===== config.mk =====
export PLATFORM = ihp-sg13g2
export DESIGN_NAME = jr_target_stack
export DESIGN_NICKNAME = d
export VERILOG_FILES = /design/src/rtl/mips_pkg.sv /design/src/rtl/jr_stack_mem.sv /design/src/rtl/jr_target_stack.sv
export SDC_FILE = /design/constraint.sdc
export NUM_CORES = 1
export LEC_CHECK = 0
export BUFFER_PORTS_ARGS = -buffer_cell sg13g2_buf_1
export CAP_MARGIN = 10
export CORE_UTILIZATION = 30
export CTS_BUF_LIST = sg13g2_buf_8
export CTS_CLUSTER_DIAMETER = 30
export CTS_CLUSTER_SIZE = 4
export DETAILED_ROUTE_END_ITERATION = 8
export GPL_ROUTABILITY_DRIVEN = 0
export HOLD_SLACK_MARGIN = 0.03
export SYNTH_ARGS = -nofsm -noshare
export SYNTH_HDL_FRONTEND = slang
export SYNTH_SLANG_ARGS = --single-unit
export TNS_END_PERCENT = 50

===== constraint.sdc =====
create_clock -name clk -period 1.4 [get_ports clk]
set_input_delay 0.14 -clock clk [delete_from_list [all_inputs] [get_ports clk]]
set_output_delay 0.14 -clock clk [all_outputs]
set_load 0.02 [all_outputs]

===== src/rtl/mips_pkg.sv =====
// ---------------------------------------------------------------------------
// mips_pkg
// Shared types and constants for the fetch/decode path.
//   ADDR_WIDTH     : default address width in bits
//   JR_STACK_DEPTH : default number of return-address stack entries
//   RESET_PC       : value address registers take on reset
//   addr_t         : default-width address type
// ---------------------------------------------------------------------------
package mips_pkg;

  localparam int ADDR_WIDTH     = 32;
  localparam int JR_STACK_DEPTH = 8;

  typedef logic [ADDR_WIDTH-1:0] addr_t;

  localparam addr_t RESET_PC = '0;

endpackage


===== src/rtl/jr_stack_mem.sv =====
// ---------------------------------------------------------------------------
// jr_stack_mem
// DEPTH x AW register array backing the return-address stack.
// Contents are not reset; the owner tracks which entries are meaningful.
// Ports:
//   clk   : write clock (rising edge)
//   we    : write enable
//   waddr : write index
//   wdata : write data
//   raddr : combinational read index
//   rdata : combinational read data at raddr
// ---------------------------------------------------------------------------
module jr_stack_mem #(
  parameter int DEPTH = 8,
  parameter int AW    = 32,
  parameter int PW    = (DEPTH > 1) ? $clog2(DEPTH) : 1
) (
  input  logic          clk,
  input  logic          we,
  input  logic [PW-1:0] waddr,
  input  logic [AW-1:0] wdata,
  input  logic [PW-1:0] raddr,
  output logic [AW-1:0] rdata
);

  logic [AW-1:0] entries [DEPTH];

  always_ff @(posedge clk) begin
    if (we) begin
      entries[waddr] <= wdata;
    end
  end

  assign rdata = entries[raddr];

endmodule


===== src/rtl/jr_target_stack.sv =====
// ---------------------------------------------------------------------------
// jr_target_stack
// Return-address stack that predicts jump-register targets and checks the
// prediction against the resolved rs value, raising a registered one-cycle
// mispredict/redirect toward the PC-select logic.
//
// Optional feature: define JR_STACK_STATS_EN to add saturating hit_count and
// miss_count outputs (32 bits each).
//
// Ports:
//   clk           : system clock, all state on rising edge
//   reset         : synchronous, active-high reset
//   push_en       : JAL decoded this cycle
//   push_addr     : return address to push
//   pop_en        : JR decoded this cycle
//   actual_target : resolved rs value, valid with pop_en
//   flush         : suppresses the mispredict registered this cycle
//   pred_target   : combinational top of stack, 0 when empty
//   pred_valid    : combinational, stack non-empty
//   mispredict    : registered one-cycle miss pulse
//   redirect_pc   : registered correct target accompanying mispredict
//   hit_count     : (JR_STACK_STATS_EN) pops that matched
//   miss_count    : (JR_STACK_STATS_EN) pops that missed
// ---------------------------------------------------------------------------
module jr_target_stack
  import mips_pkg::*;
#(
  parameter int DEPTH = JR_STACK_DEPTH,
  parameter int AW    = ADDR_WIDTH
) (
  input  logic          clk,
  input  logic          reset,
  input  logic          push_en,
  input  logic [AW-1:0] push_addr,
  input  logic          pop_en,
  input  logic [AW-1:0] actual_target,
  input  logic          flush,
  output logic [AW-1:0] pred_target,
  output logic          pred_valid,
  output logic          mispredict,
  output logic [AW-1:0] redirect_pc
`ifdef JR_STACK_STATS_EN
  ,
  output logic [31:0]   hit_count,
  output logic [31:0]   miss_count
`endif
);

  localparam int PW = (DEPTH > 1) ? $clog2(DEPTH) : 1;
  localparam int CW = $clog2(DEPTH + 1);

  logic [PW-1:0] tos, tos_next;
  logic [CW-1:0] count, count_next;
  logic          we;
  logic [PW-1:0] waddr;
  logic [AW-1:0] top_entry;
  logic          empty;
  logic          full;
  logic          miss;

  jr_stack_mem #(
    .DEPTH (DEPTH),
    .AW    (AW),
    .PW    (PW)
  ) u_mem (
    .clk   (clk),
    .we    (we),
    .waddr (waddr),
    .wdata (push_addr),
    .raddr (tos),
    .rdata (top_entry)
  );

  // A pop is always judged against the current top before any push in the
  // same cycle lands. A push+pop on a non-empty stack replaces the top in
  // place; on an empty stack it degenerates to a plain push. Pointer wrap
  // is free because DEPTH is a power of two.
  always_comb begin
    empty       = (count == '0);
    full        = (count == CW'(DEPTH));
    pred_valid  = !empty;
    pred_target = empty ? '0 : top_entry;
    miss        = pop_en && (empty || (top_entry != actual_target));

    tos_next    = tos;
    count_next  = count;
    we          = 1'b0;
    waddr       = tos + PW'(1);

    if (push_en && pop_en && !empty) begin
      we    = 1'b1;
      waddr = tos;
    end else if (push_en) begin
      we       = 1'b1;
      tos_next = tos + PW'(1);
      if (!full) begin
        count_next = count + CW'(1);
      end
    end else if (pop_en && !empty) begin
      tos_next   = tos - PW'(1);
      count_next = count - CW'(1);
    end
  end

  always_ff @(posedge clk) begin
    if (reset) begin
      tos         <= '0;
      count       <= '0;
      mispredict  <= 1'b0;
      redirect_pc <= AW'(RESET_PC);
    end else begin
      tos        <= tos_next;
      count      <= count_next;
      mispredict <= miss && !flush;
      if (pop_en) begin
        redirect_pc <= actual_target;
      end
    end
  end

`ifdef JR_STACK_STATS_EN
  // Flushed pops are not counted as either outcome.
  always_ff @(posedge clk) begin
    if (reset) begin
      hit_count  <= '0;
      miss_count <= '0;
    end else if (pop_en && !flush) begin
      if (miss) begin
        if (miss_count != '1) miss_count <= miss_count + 32'd1;
      end else begin
        if (hit_count != '1) hit_count <= hit_count + 32'd1;
      end
    end
  end
`endif

endmodule


* Word level (Yosys, flattened, before mapping)
Memory sizes are Yosys's and may differ from the RTL's. A register that Yosys moved wholly into a read port is not among the register bits. Cells that the tools add are included. Widths: inputs -> output; s select.
Cells by class: $add $sub $neg 4, equal/unequal tests 3, muxes and demuxes 13, bitwise logic cells 1, reduce and logical (&&, ||, !) cells 12
Operators by type and width (number):
- $mux 32 | 1
- $ne 32x32->1 | 1
- $mux 3 | 5
- $mux 4 | 3
- $logic_and 1x1->1 | 5
- $add 4x1->4 const B | 1
- $eq 4x4->1 const B | 1
- $logic_not 4->1 | 1
- $mux 1 | 4
- $sub 4x1->4 const B | 1
- $add 3x1->3 const B | 1
- $reduce_and 3->1 | 1
- $sub 3x1->3 const B | 1
- $logic_not 1->1 | 2
- $ne 2x2->1 const B | 1
- $reduce_and 2->1 | 1
- $reduce_bool 2->1 | 1
- $logic_or 1x1->1 | 1
- $not 1->1 | 1
Storage, ports and cells: register bits after elaboration 40, bits in writable memories 256, input bits 69, output and inout bits 66, logic and storage cells 38, memories kept 1
Memories:
- u_mem.entries | depth 8, bits a word 32, rd ports 1, clocked after Yosys merged registers in 1, wr ports 1, RTL line jr_stack_mem.sv:26 | logic [AW-1:0] entries [DEPTH];

* Depth between registers and ports, before layout
Gate-level depths: netlist of run 1.
word-level depth 7, mapped depth 10, mapped depth without buffers 7

* Cells and area by module
Synthesis of run 1 repeated with hierarchy kept, for this count alone.
Second synthesis, totals: cells, all modules 995, area, all modules 25876.8 um^2
By module, submodules not included:
- jr_stack_mem | times used 1, cells each 700, area each 21509.7 um^2, seq. area each 12541.1 um^2
- jr_target_stack | times used 1, cells each 295, area each 4367.1 um^2, seq. area each 1959.6 um^2

* Least setup slack after synthesis of run 1
Ideal clock, no wire load.
path kind reg2reg, start reg count[0], end mem u_mem.entries[1][10], setup time 122 ps, arrival time 1424 ps, required time 1278 ps, setup slack -146 ps, cell stages (with the launch flop) 10, buffers on the path 3, clock period less this slack 1546 ps, cells stage by stage dfrbpq_1 buf_8 nor4_2 nand2b_1 buf_8 xor2_1 nand2_2 nor3_2 buf_8 mux2_1
Between the ends: longest elaborated chain between the ends 6, elaborated cells between the ends (all ways) 7, those cells by class mux (4); reduce/logical (3)
Ends and longest elaborated chain:
- start: declaration | RTL line jr_target_stack.sv:53 | logic [CW-1:0] count, count_next;
- start signal: assignment | RTL line jr_target_stack.sv:113 | count <= count_next;
- $logic_not 4->1 (*) | RTL line jr_target_stack.sv:79 | empty = (count == '0);
- $logic_not 1->1 (*) | RTL line jr_target_stack.sv:90 | if (push_en && pop_en && !empty) begin
- $logic_and 1x1->1 (*) | RTL line jr_target_stack.sv:90
- $mux 1 | RTL line jr_target_stack.sv:90
- $mux 1 | RTL line jr_stack_mem.sv:29 | if (we) begin
- $mux 1 (not written as such) | RTL line jr_stack_mem.sv:30 | entries[waddr] <= wdata;
- end: declaration | RTL line jr_stack_mem.sv:26
Every way passes the cells marked *; elsewhere a longest branch is shown, timed or not.

==> results of run 1 <==
-- metrics by stage --
stage	utilization (%)	hold slack (ns)	total power [mW]	setup slack, ns
after floorplan	-	0.246	21.4	-0.146
after global placement	36.2	0.289	24.2	-0.308
after detailed placement	36.2	0.295	24.3	-0.393
after CTS	42.3	0.0639	34.4	-0.321
after global routing	44.0	0.0547	36.5	-0.488
final	44.0	0.0907	35.1	-0.352
-- repair_timing --
item                                    CTS  global route
setup buffers                            49            36
endpoints found under the setup margin  278           294
hold endpoints to repair                 33             0
resized for setup                       167           106
pin swaps                                27            33
hold buffers                             34             0
-- metal layers --
metal	part of all wire (%)	global-route usage, %	wire [um]
Metal3	46	11.7	27200
Metal5	0.086	0	51
Metal4	2.4	0.192	1450
Metal2	52	16.1	30500
-- registers in the layout, indices dropped and copies added, names as in the netlist, named ones only --
name	flops
redirect_pc	32
count	4
u_mem.entries	256
tos	3
mispredict	1
-- power breakdown --
| part | internal, mW | switching, mW |
|---|---|---|
| Clock | 5.97 | 3.00 |
| Combinational | 5.66 | 3.33 |
| Sequential | 16.0 | 1.18 |
| Total | 27.6 | 7.51 |
-- logic make-up after synthesis --
logic type | count (synthesis) | share of synthesized area [%]
AO/OA/AOI/OAI | 116 | 4.58
other | 1 | 0.0280
XOR/XNOR | 36 | 2.01
flip-flops | 299 | 56.5
multiplexers | 321 | 25.3
buffers and inverters | 120 | 4.26
AND/OR/NAND/NOR | 214 | 7.35
-- critical path, cell delays in order (launching register included) --
cell and delay [ns]:
sg13g2_dfrbpq_2 0.22, sg13g2_buf_16 0.10, sg13g2_buf_16 0.08, sg13g2_buf_8 0.07
sg13g2_mux4_1 0.21, sg13g2_nor2b_2 0.05, sg13g2_a221oi_1 0.12, sg13g2_buf_2 0.14
sg13g2_buf_8 0.08, sg13g2_and2_1 0.11, sg13g2_buf_8 0.08
-- cells in the mapped netlist (8+ instances only) --
library cell     instances  area, um2
sg13g2_buf_1            74        537
sg13g2_nor2_1           16        116
sg13g2_buf_4             9        131
sg13g2_nand4_1          10        109
sg13g2_a221oi_1         22        319
sg13g2_and2_1           32        290
sg13g2_nor2b_1          18        163
sg13g2_o21ai_1          45        408
sg13g2_xnor2_1          32        464
sg13g2_buf_2            25        227
sg13g2_a21oi_1          42        381
sg13g2_buf_8             8        189
sg13g2_nand2_1          39        283
sg13g2_dfrbpq_1        299      14600
sg13g2_nand2b_1         79        717
sg13g2_mux4_1           37       1410
sg13g2_mux2_1          284       5150
-- layout make-up --
| class | count | area (um2) |
|---|---|---|
| Clock inverter | 37 | 216 |
| Clock buffer | 113 | 2670 |
| Fill cell | 4777 | 47900 |
| Timing Repair Buffer | 469 | 7600 |
| Inverter | 4 | 21.8 |
| Tie cell | 299 | 2170 |
| Sequential cell | 299 | 14700 |
| Multi-Input combinational cell | 687 | 10300 |
-- path summary, 6_finish.rpt --
path,startpoint,to,slack [ns],cells past startpoint
max reg2reg,flop,mispredict,-0.31,14
min,push_addr[2],u_mem.entries[3][2],0.09,2
min reg2reg,redirect_pc[2],redirect_pc[2],0.31,2
max,flop,pred_target[20],-0.35,10
==> parameters.txt, run 1 <==
Parameter                              Value

Drt
  Routed wire length ... 59,200 um
  Violation count after the first detailed-routing iteration ... 493
  Detail-routed via count per cell ... 5.50
  Final routed wire length divided by cell count ... 31.0 um
  Pre-Repair DR Iteration Count ... 7
  Overall via count from detail_route ... 10,493
  DRC violations left ... 0
  Remaining number of nets flagged by the antenna check after routing ... 0

Pwr
  Pwr per Cell Area ... 933 mW/mm2
  Leakage power figure ... 3360 nW
  Largest voltage drop on the vdd net ... 21.3 mV

Yosys
  Combined area of all synthesized cells ... 0.0259 mm2
  #FFs+latches synth ... 299
  Distinct cells, synth ... 32
  Post-synthesis instance total ... 1,107
  Most instantiated flip-flop cell in the synthesis netlist ... sg13g2_dfrbpq_1
  Count of warnings emitted by yosys ... 1
  Per-instance average area after synthesis ... 23.4 um2
  Part of the Yosys area used for sequential elements ... 56.5%

Layout
  Number of nets at the end of the flow ... 1,932
  Commonest non-fill, non-tap cell in the layout ... sg13g2_tiehi
  Most used cells in the layout excluding fill and tap cells ... sg13g2_tiehi, sg13g2_dfrbpq_1, sg13g2_mux2_1, sg13g2_buf_1, sg13g2_buf_8
  Layout Cell Area excl Fill ... 0.0376 mm2
  Antenna fix cells ... 0
  Final std cells w/o fill ... 1,908
  Layout-stage area growth over the synthesis result ... 45.0%
  Layout cell share with drive strength beyond 1 ... 20.1%

STA
  Final critical path time including I/O delays and setup ... 1.75 ns
  Pins over their fanout limit ... 1
  Fin crit share ... 125%
  Slew margin rel. ... 90.5%
  Finish-stage setup viols ... 286
  Pin slew with the least headroom to its limit ... 0.237 ns
  Maximum clock frequency ... 571 MHz
  Final Hold Vio Count ... 0
  Worst clock skew ... 0.0103 ns
  Unrepaired setup endpoints after global routing ... true
  Total negative slack ... -31.37 ns
  Post-route setup slack ... -0.352 ns
  Number of pins exceeding their max-slew limit in the final report ... 0

GRT
  GRT Residual Overflow ... 0
  Largest net degree at the start of global routing ... 17
  Via count of the first global-routing pass ... 11,263
  First-pass GRT wire length ... 85,700 um
  Antenna violations before repair ... 0
  Global-route usage over all layers ... 6.91%

Die
  Number of tap cells inserted ... 0
  Die height ... 329 um
  I/O pin cnt ... 135
  DIE AREA ... 0.108 mm2
  Starting density of the core ... 30.3%
  Placeable core area ... 0.0855 mm2
  FP Rows ... 77
  Horizontal die dimension ... 329 um

Clock network
  Cts bufs inserted ... 103
  Level count of the clock H-tree ... 4
  Buffers from clock root to sink, at most ... 3
  Clock Latency Late Sink ... 0.34 ns
  Clock sink total ... 299
  Clock root buffer master ... sg13g2_buf_8
  Clock-pin transition on the worst setup and hold timing paths ... 0.02 ns
  TritonCTS clock tree ... built

Worst setup path
  Highest net fanout along the worst path ... 8
  Required time of the worst setup path ... 1.26 ns
  Data arrival time of the worst path ... 1.61 ns
  WS Path Type ... flop to primary output
  Critical Path Source Type ... flop
  Critical Path End Type ... primary output

Run status
  Violations in the final reports ... fanout limit, setup timing
  Outcome ... finished, violations left

Min path
  Path category of the worst min-delay check ... input port to flop

Placement
  DP HPWL ... 42,600 um
  Instance count after placement with tap cells included ... 1,643
  Placed inst area ... 0.0309 mm2
  Total of buffers placed on input and output ports ... 134

Flow run
  Max-cap check violation count ... 0
No activity file was read; power rests on OpenSTA's default activity.
==> run 2, diff against run 1 <==
--- a/config.mk
+++ b/config.mk
@@ -5,13 +5,13 @@
 export SDC_FILE = /design/constraint.sdc
 export NUM_CORES = 1
 export LEC_CHECK = 0
-export BUFFER_PORTS_ARGS = -buffer_cell sg13g2_buf_1
 export CAP_MARGIN = 10
 export CORE_UTILIZATION = 30
 export CTS_BUF_LIST = sg13g2_buf_8
 export CTS_CLUSTER_DIAMETER = 30
 export CTS_CLUSTER_SIZE = 4
 export DETAILED_ROUTE_END_ITERATION = 8
+export DONT_BUFFER_PORTS = 1
 export GPL_ROUTABILITY_DRIVEN = 0
 export HOLD_SLACK_MARGIN = 0.03
 export SYNTH_ARGS = -nofsm -noshare
==> parameters.txt, run 2 (synthesis gave the netlist of run 1 again) <==
Parameter                              Value

Worst setup path
  Crit path top cell by count ... sg13g2_buf_2
  Buffers and inverters on the worst path ... 4
  R2R setup slack ... -0.25 ns
  Data arrival time of the worst path ... 1.53 ns
  WS Path Type ... flop to primary output
  Worst Reg2Reg Path Length in Cells ... 11
  Required time of the worst setup path ... 1.26 ns
  Critical Path Source Type ... flop
  Cells along the critical path ... buf_4, buf_8, mux4_1, nor2_2, a221oi_1, buf_2, buf_2, and2_2
  Kind of cell adding the most delay to the critical path ... buffers and inverters
  Worst reg2reg path endpoint ... mispredict
  Highest net fanout along the worst path ... 7
  Slowest Stage Delay on Critical Path ... 0.24 ns
  Critical Path End Type ... primary output
  Library cell contributing the largest single delay on the critical path ... sg13g2_mux4_1

Min path
  Count of cells along the worst hold path ... 4
  Hold endpoint ... count[0]
  Path category of the worst min-delay check ... input port to flop
  Startpoint of the tightest hold check path ... push_en

STA
  Post-route setup slack ... -0.267 ns
  Pin slew with the least headroom to its limit ... 0.285 ns
  Fin crit share ... 119%
  Number of pins exceeding their max-slew limit in the final report ... 0
  Maximum clock frequency ... 600 MHz
  Finish-stage setup viols ... 285
  Final critical path time including I/O delays and setup ... 1.67 ns
  Worst clock skew ... 0.0109 ns
  Unrepaired setup endpoints after global routing ... true
  Slew margin rel. ... 88.6%
  Final Hold Vio Count ... 0
  Pins over their fanout limit ... 1

Flow run
  Max-cap check violation count ... 0

Die
  FP Rows ... 77
  I/O pin cnt ... 135
  Starting density of the core ... 30.3%
  Horizontal die dimension ... 329 um
  Number of tap cells inserted ... 0
  Placeable core area ... 0.0855 mm2
  DIE AREA ... 0.108 mm2
  Die height ... 329 um

Drt
  Detail-routed via count per cell ... 5.67
  Remaining number of nets flagged by the antenna check after routing ... 0
  Final routed wire length divided by cell count ... 32.4 um
  Routed wire length ... 58,400 um
  DRC violations left ... 0
  Overall via count from detail_route ... 10,226
  Pre-Repair DR Iteration Count ... 5
  Violation count after the first detailed-routing iteration ... 612

Placement
  Total of buffers placed on input and output ports ... 0
  DP HPWL ... 41,300 um
  Instance count after placement with tap cells included ... 1,486

GRT
  Largest net degree at the start of global routing ... 64
  GRT Residual Overflow ... 0
  Via count of the first global-routing pass ... 10,712
  First-pass GRT wire length ... 84,300 um
  Global-route usage over all layers ... 6.82%
  Antenna violations before repair ... 2

Pwr
  Final total power ... 34.5 mW
  Largest voltage drop on the vdd net ... 17.0 mV
  Pwr per Cell Area ... 953 mW/mm2
  Leakage power figure ... 3420 nW

Layout
  Layout-stage area growth over the synthesis result ... 39.7%
  Most used cells in the layout excluding fill and tap cells ... sg13g2_tiehi, sg13g2_dfrbpq_1, sg13g2_mux2_1, sg13g2_buf_8, sg13g2_buf_1
  Layout cell share with drive strength beyond 1 ... 20.4%
  Total of fill cells in the finished design ... 4,837
  Top register by number of flip-flops ... u_mem.entries
  Commonest non-fill, non-tap cell in the layout ... sg13g2_tiehi
  Max FFs per register ... 256
  Largest registers ... u_mem.entries (256), redirect_pc (32), count (4)
  Number of nets at the end of the flow ... 1,822
  Final std cells w/o fill ... 1,802
  Antenna fix cells ... 0

Clock network
  Clock Latency Late Sink ... 0.35 ns
  Clock-pin transition on the worst setup and hold timing paths ... 0.02 ns
  TritonCTS clock tree ... built
  Level count of the clock H-tree ... 4
  Cts bufs inserted ... 108
  Clock sink total ... 299
  Clock root buffer master ... sg13g2_buf_8
  Buffers from clock root to sink, at most ... 3

Run status
  Violations in the final reports ... fanout limit, setup timing
  Outcome ... finished, violations left
run 2: cell types whose count changed in the layout (fill, tap and decap cells not counted), moves of 11 or more:
cell                  before  now
sg13g2_buf_1             221  113
sg13g2_buf_2              55   44
sg13g2_and2_1             19    1
sg13g2_and2_2             13   31
sg13g2_buf_16             61   40
sg13g2_dlygate4sd3_1      34   72
sg13g2_inv_2               8   20
run 2: layout make-up:
| cell class | instances | area [um2] | share of cell area [%] |
|---|---|---|---|
| inverters | 4 | 23.6 | 0.0651 |
| repair buffers | 354 | 6110 | 16.9 |
| tie cells | 299 | 2170 | 5.99 |
| multi-input cells | 687 | 10300 | 28.5 |
| clock inverters | 46 | 285 | 0.786 |
| flip-flops and latches | 299 | 14700 | 40.5 |
| clock buffers | 113 | 2670 | 7.36 |
run 2: through the flow:
step / hold slack [ns] / util [%] / setup TNS [ns] / area (um2) / setup slack, ns
detailed placement: 0.210 / 34.8 / -14.01 / 29700 / -0.383
global route: 0.0392 / 42.4 / -54.54 / 36200 / -0.385
finish: 0.0499 / 42.4 / -30.86 / 36200 / -0.267
floorplan: 0.246 / - / -17.91 / 28300 / -0.146
CTS: 0.0422 / 41.2 / -17.61 / 35300 / -0.274
global placement: 0.208 / 34.8 / -5.93 / 29700 / -0.301
run 2: tightest hold or removal path: stages:
cell and delay, ns:
sg13g2_o21ai_1 0.03, sg13g2_nand2b_1 0.06, sg13g2_o21ai_1 0.09, sg13g2_nor2_1 0.03
run 2: worst max-delay path by stage:
stage,cells past startpoint,startpoint,to
5_1_grt,11,flop,pred_target[14]
6_report,8,flop,pred_target[10]
2_1_floorplan,9,count[0],u_mem.entries[1][10]
4_1_cts,9,flop,pred_target[14]
3_5_place_dp,10,flop,mispredict
3_3_place_gp,9,flop,mispredict
run 2: per-layer routing:
layer   global-route usage (%)  routed length (um)  vias to the layer above
Metal1                       -                   -                     5254
Metal2                    16.0               29800                     4778
Metal3                    11.5               27200                      188
Metal4                  0.0861                1290                        6
Metal5                       0                  32                        -
run 2: where the power goes:
part           total, mW  switching, mW  internal (mW)
combinational       8.32           3.19           5.14
clock               9.07           3.07           6.01
sequential          17.1           1.16           16.0
run 2: timing repair:
item	4_1_cts	5_1_grt
gates resized for setup	149	72
setup buffers	43	24
hold buffers	72	0
pin swaps	25	25
hold endpoints to repair	299	0
setup endpoints to repair	278	292
==> run 3, diff against run 2 <==
--- a/config.mk
+++ b/config.mk
@@ -17,4 +17,4 @@
 export SYNTH_ARGS = -nofsm -noshare
 export SYNTH_HDL_FRONTEND = slang
 export SYNTH_SLANG_ARGS = --single-unit
-export TNS_END_PERCENT = 50
+export TNS_END_PERCENT = 1
==> parameters.txt, run 3 (synthesis gave the netlist of run 1 again) <==
Parameter                              Value

Layout
  Antenna fix cells ... 0
  Max FFs per register ... 256
  Number of nets at the end of the flow ... 1,815
  Layout-stage area growth over the synthesis result ... 36.5%
  Total of fill cells in the finished design ... 4,961
  Most used cells in the layout excluding fill and tap cells ... sg13g2_tiehi, sg13g2_dfrbpq_1, sg13g2_mux2_1, sg13g2_buf_8, sg13g2_buf_1
  Layout cell share with drive strength beyond 1 ... 19.0%
  Largest registers ... u_mem.entries (256), redirect_pc (32), count (4)
  Top register by number of flip-flops ... u_mem.entries
  Share of the core filled with cells ... 41.4%
  Commonest non-fill, non-tap cell in the layout ... sg13g2_tiehi

Die
  DIE AREA ... 0.108 mm2
  FP Rows ... 77
  Number of tap cells inserted ... 0
  Placeable core area ... 0.0855 mm2
  Die height ... 329 um
  Horizontal die dimension ... 329 um
  I/O pin cnt ... 135
  Starting density of the core ... 30.3%

Drt
  Final routed wire length divided by cell count ... 32.2 um
  Remaining number of nets flagged by the antenna check after routing ... 0
  Routed wl Metal3 ... 27,600 um
  Metal2 layer wirelength in the final routing ... 29,200 um
  Violation count after the first detailed-routing iteration ... 507
  Metal4 layer wire length in the routed design ... 1210 um
  Pre-Repair DR Iteration Count ... 5
  DRC violations left ... 0
  Detail-routed via count per cell ... 5.64
  Overall via count from detail_route ... 10,159
  Routed wire length ... 58,000 um

Pwr
  Final total power ... 34.1 mW
  Pwr per Cell Area ... 965 mW/mm2
  Leakage power figure ... 3440 nW
  Largest voltage drop on the vdd net ... 11.0 mV

GRT
  GRT Residual Overflow ... 0
  Global-route usage over all layers ... 6.91%
  Antenna violations before repair ... 0
  First-pass GRT wire length ... 84,700 um
  Via count of the first global-routing pass ... 10,958
  Largest net degree at the start of global routing ... 50

Min path
  Path category of the worst min-delay check ... input port to flop

Flow run
  Max-cap check violation count ... 0

Clock network
  Cts bufs inserted ... 110
  Buffers from clock root to sink, at most ... 3
  TritonCTS clock tree ... built
  Clock Latency Late Sink ... 0.35 ns
  Clock root buffer master ... sg13g2_buf_8
  Clock sink total ... 299
  Clock-pin transition on the worst setup and hold timing paths ... 0.02 ns
  Level count of the clock H-tree ... 4

Worst setup path
  WS Path Type ... flop to flop
  Critical Path Source Type ... flop
  Highest net fanout along the worst path ... 8
  Required time of the worst setup path ... 1.62 ns
  Data arrival time of the worst path ... 1.90 ns
  Critical Path End Type ... flop

STA
  Unrepaired setup endpoints after global routing ... true
  Finish-stage setup viols ... 257
  Final critical path time including I/O delays and setup ... 1.68 ns
  Pins over their fanout limit ... 1
  Pin slew with the least headroom to its limit ... 0.242 ns
  Post-route setup slack ... -0.276 ns
  Fin crit share ... 120%
  Slew margin rel. ... 90.4%
  Maximum clock frequency ... 597 MHz
  Worst clock skew ... 0.00893 ns
  Number of pins exceeding their max-slew limit in the final report ... 0
  Final Hold Vio Count ... 0

Run status
  Outcome ... finished, violations left
  Violations in the final reports ... fanout limit, setup timing

Placement
  DP HPWL ... 41,800 um
  Total of buffers placed on input and output ports ... 0
## run 3: worst paths after layout
path                             start              endpoint  slack (ns)  cells after the start
setup / recovery                  flop            mispredict       -0.28                     11
setup reg to reg                  flop            mispredict       -0.28                     11
hold reg to reg   u_mem.entries[2][30]  u_mem.entries[2][30]        0.31                      1
hold / removal                 push_en                tos[1]        0.07                      4
## run 3: timing repair
action / CTS / global route
resized for setup: 105 / 17
pin swaps: 24 / 16
hold endpoints to repair: 299 / 1
setup buffers: 16 / 9
hold buffers: 86 / 1
setup endpoints to repair: 268 / 295
## run 3: final cells by class
cell class              instances  area (um2)  area share, %
clock buffers                 113        2670           7.53
repair buffers                345        5270           14.9
inverters                       4        21.8         0.0615
flip-flops and latches        299       14700           41.4
clock inverters                53         325          0.917
multi-input cells             687       10300           29.1
tie cells                     299        2170           6.13
## run 3: report_power, final
group          total [mW]  internal [mW]  switching, mW
clock network        9.13           6.02           3.10
logic                7.90           4.77           3.13
registers            17.1           16.0           1.16
total                34.1           26.8           7.39
## run 3: critical path, stage by stage (launching register included)
cell and delay, ns:
sg13g2_dfrbpq_2 0.25, sg13g2_buf_8 0.12, sg13g2_buf_2 0.09, sg13g2_mux4_1 0.11, sg13g2_nor2b_1 0.04, sg13g2_a221oi_1 0.17, sg13g2_buf_2 0.16, sg13g2_buf_1 0.09
sg13g2_xnor2_1 0.09, sg13g2_nand4_1 0.20, sg13g2_nor4_2 0.14, sg13g2_a21oi_1 0.08
## run 3: through the flow
step	std cells	instance area (um2)	hold WS (ns)	worst slack (ns)	TNS [ns]
6_report	1800	35400	0.0682	-0.276	-12.72
5_1_grt	1800	35400	0.0310	-0.384	-49.51
4_1_cts	1775	35100	0.0314	-0.284	-13.04
3_5_place_dp	1507	29900	0.209	-0.324	-4.44
3_3_place_gp	1507	29900	0.207	-0.351	-6.83
2_1_floorplan	1405	28100	0.246	-0.146	-21.97
## run 3: per-layer routing
metal	track usage, %	vias to the layer above	share of wire, %
Metal5	0	-	0.0069
Metal4	0.0117	2	2.1
Metal3	12.0	186	48
Metal2	16.0	4731	50
Metal1	-	5240	-
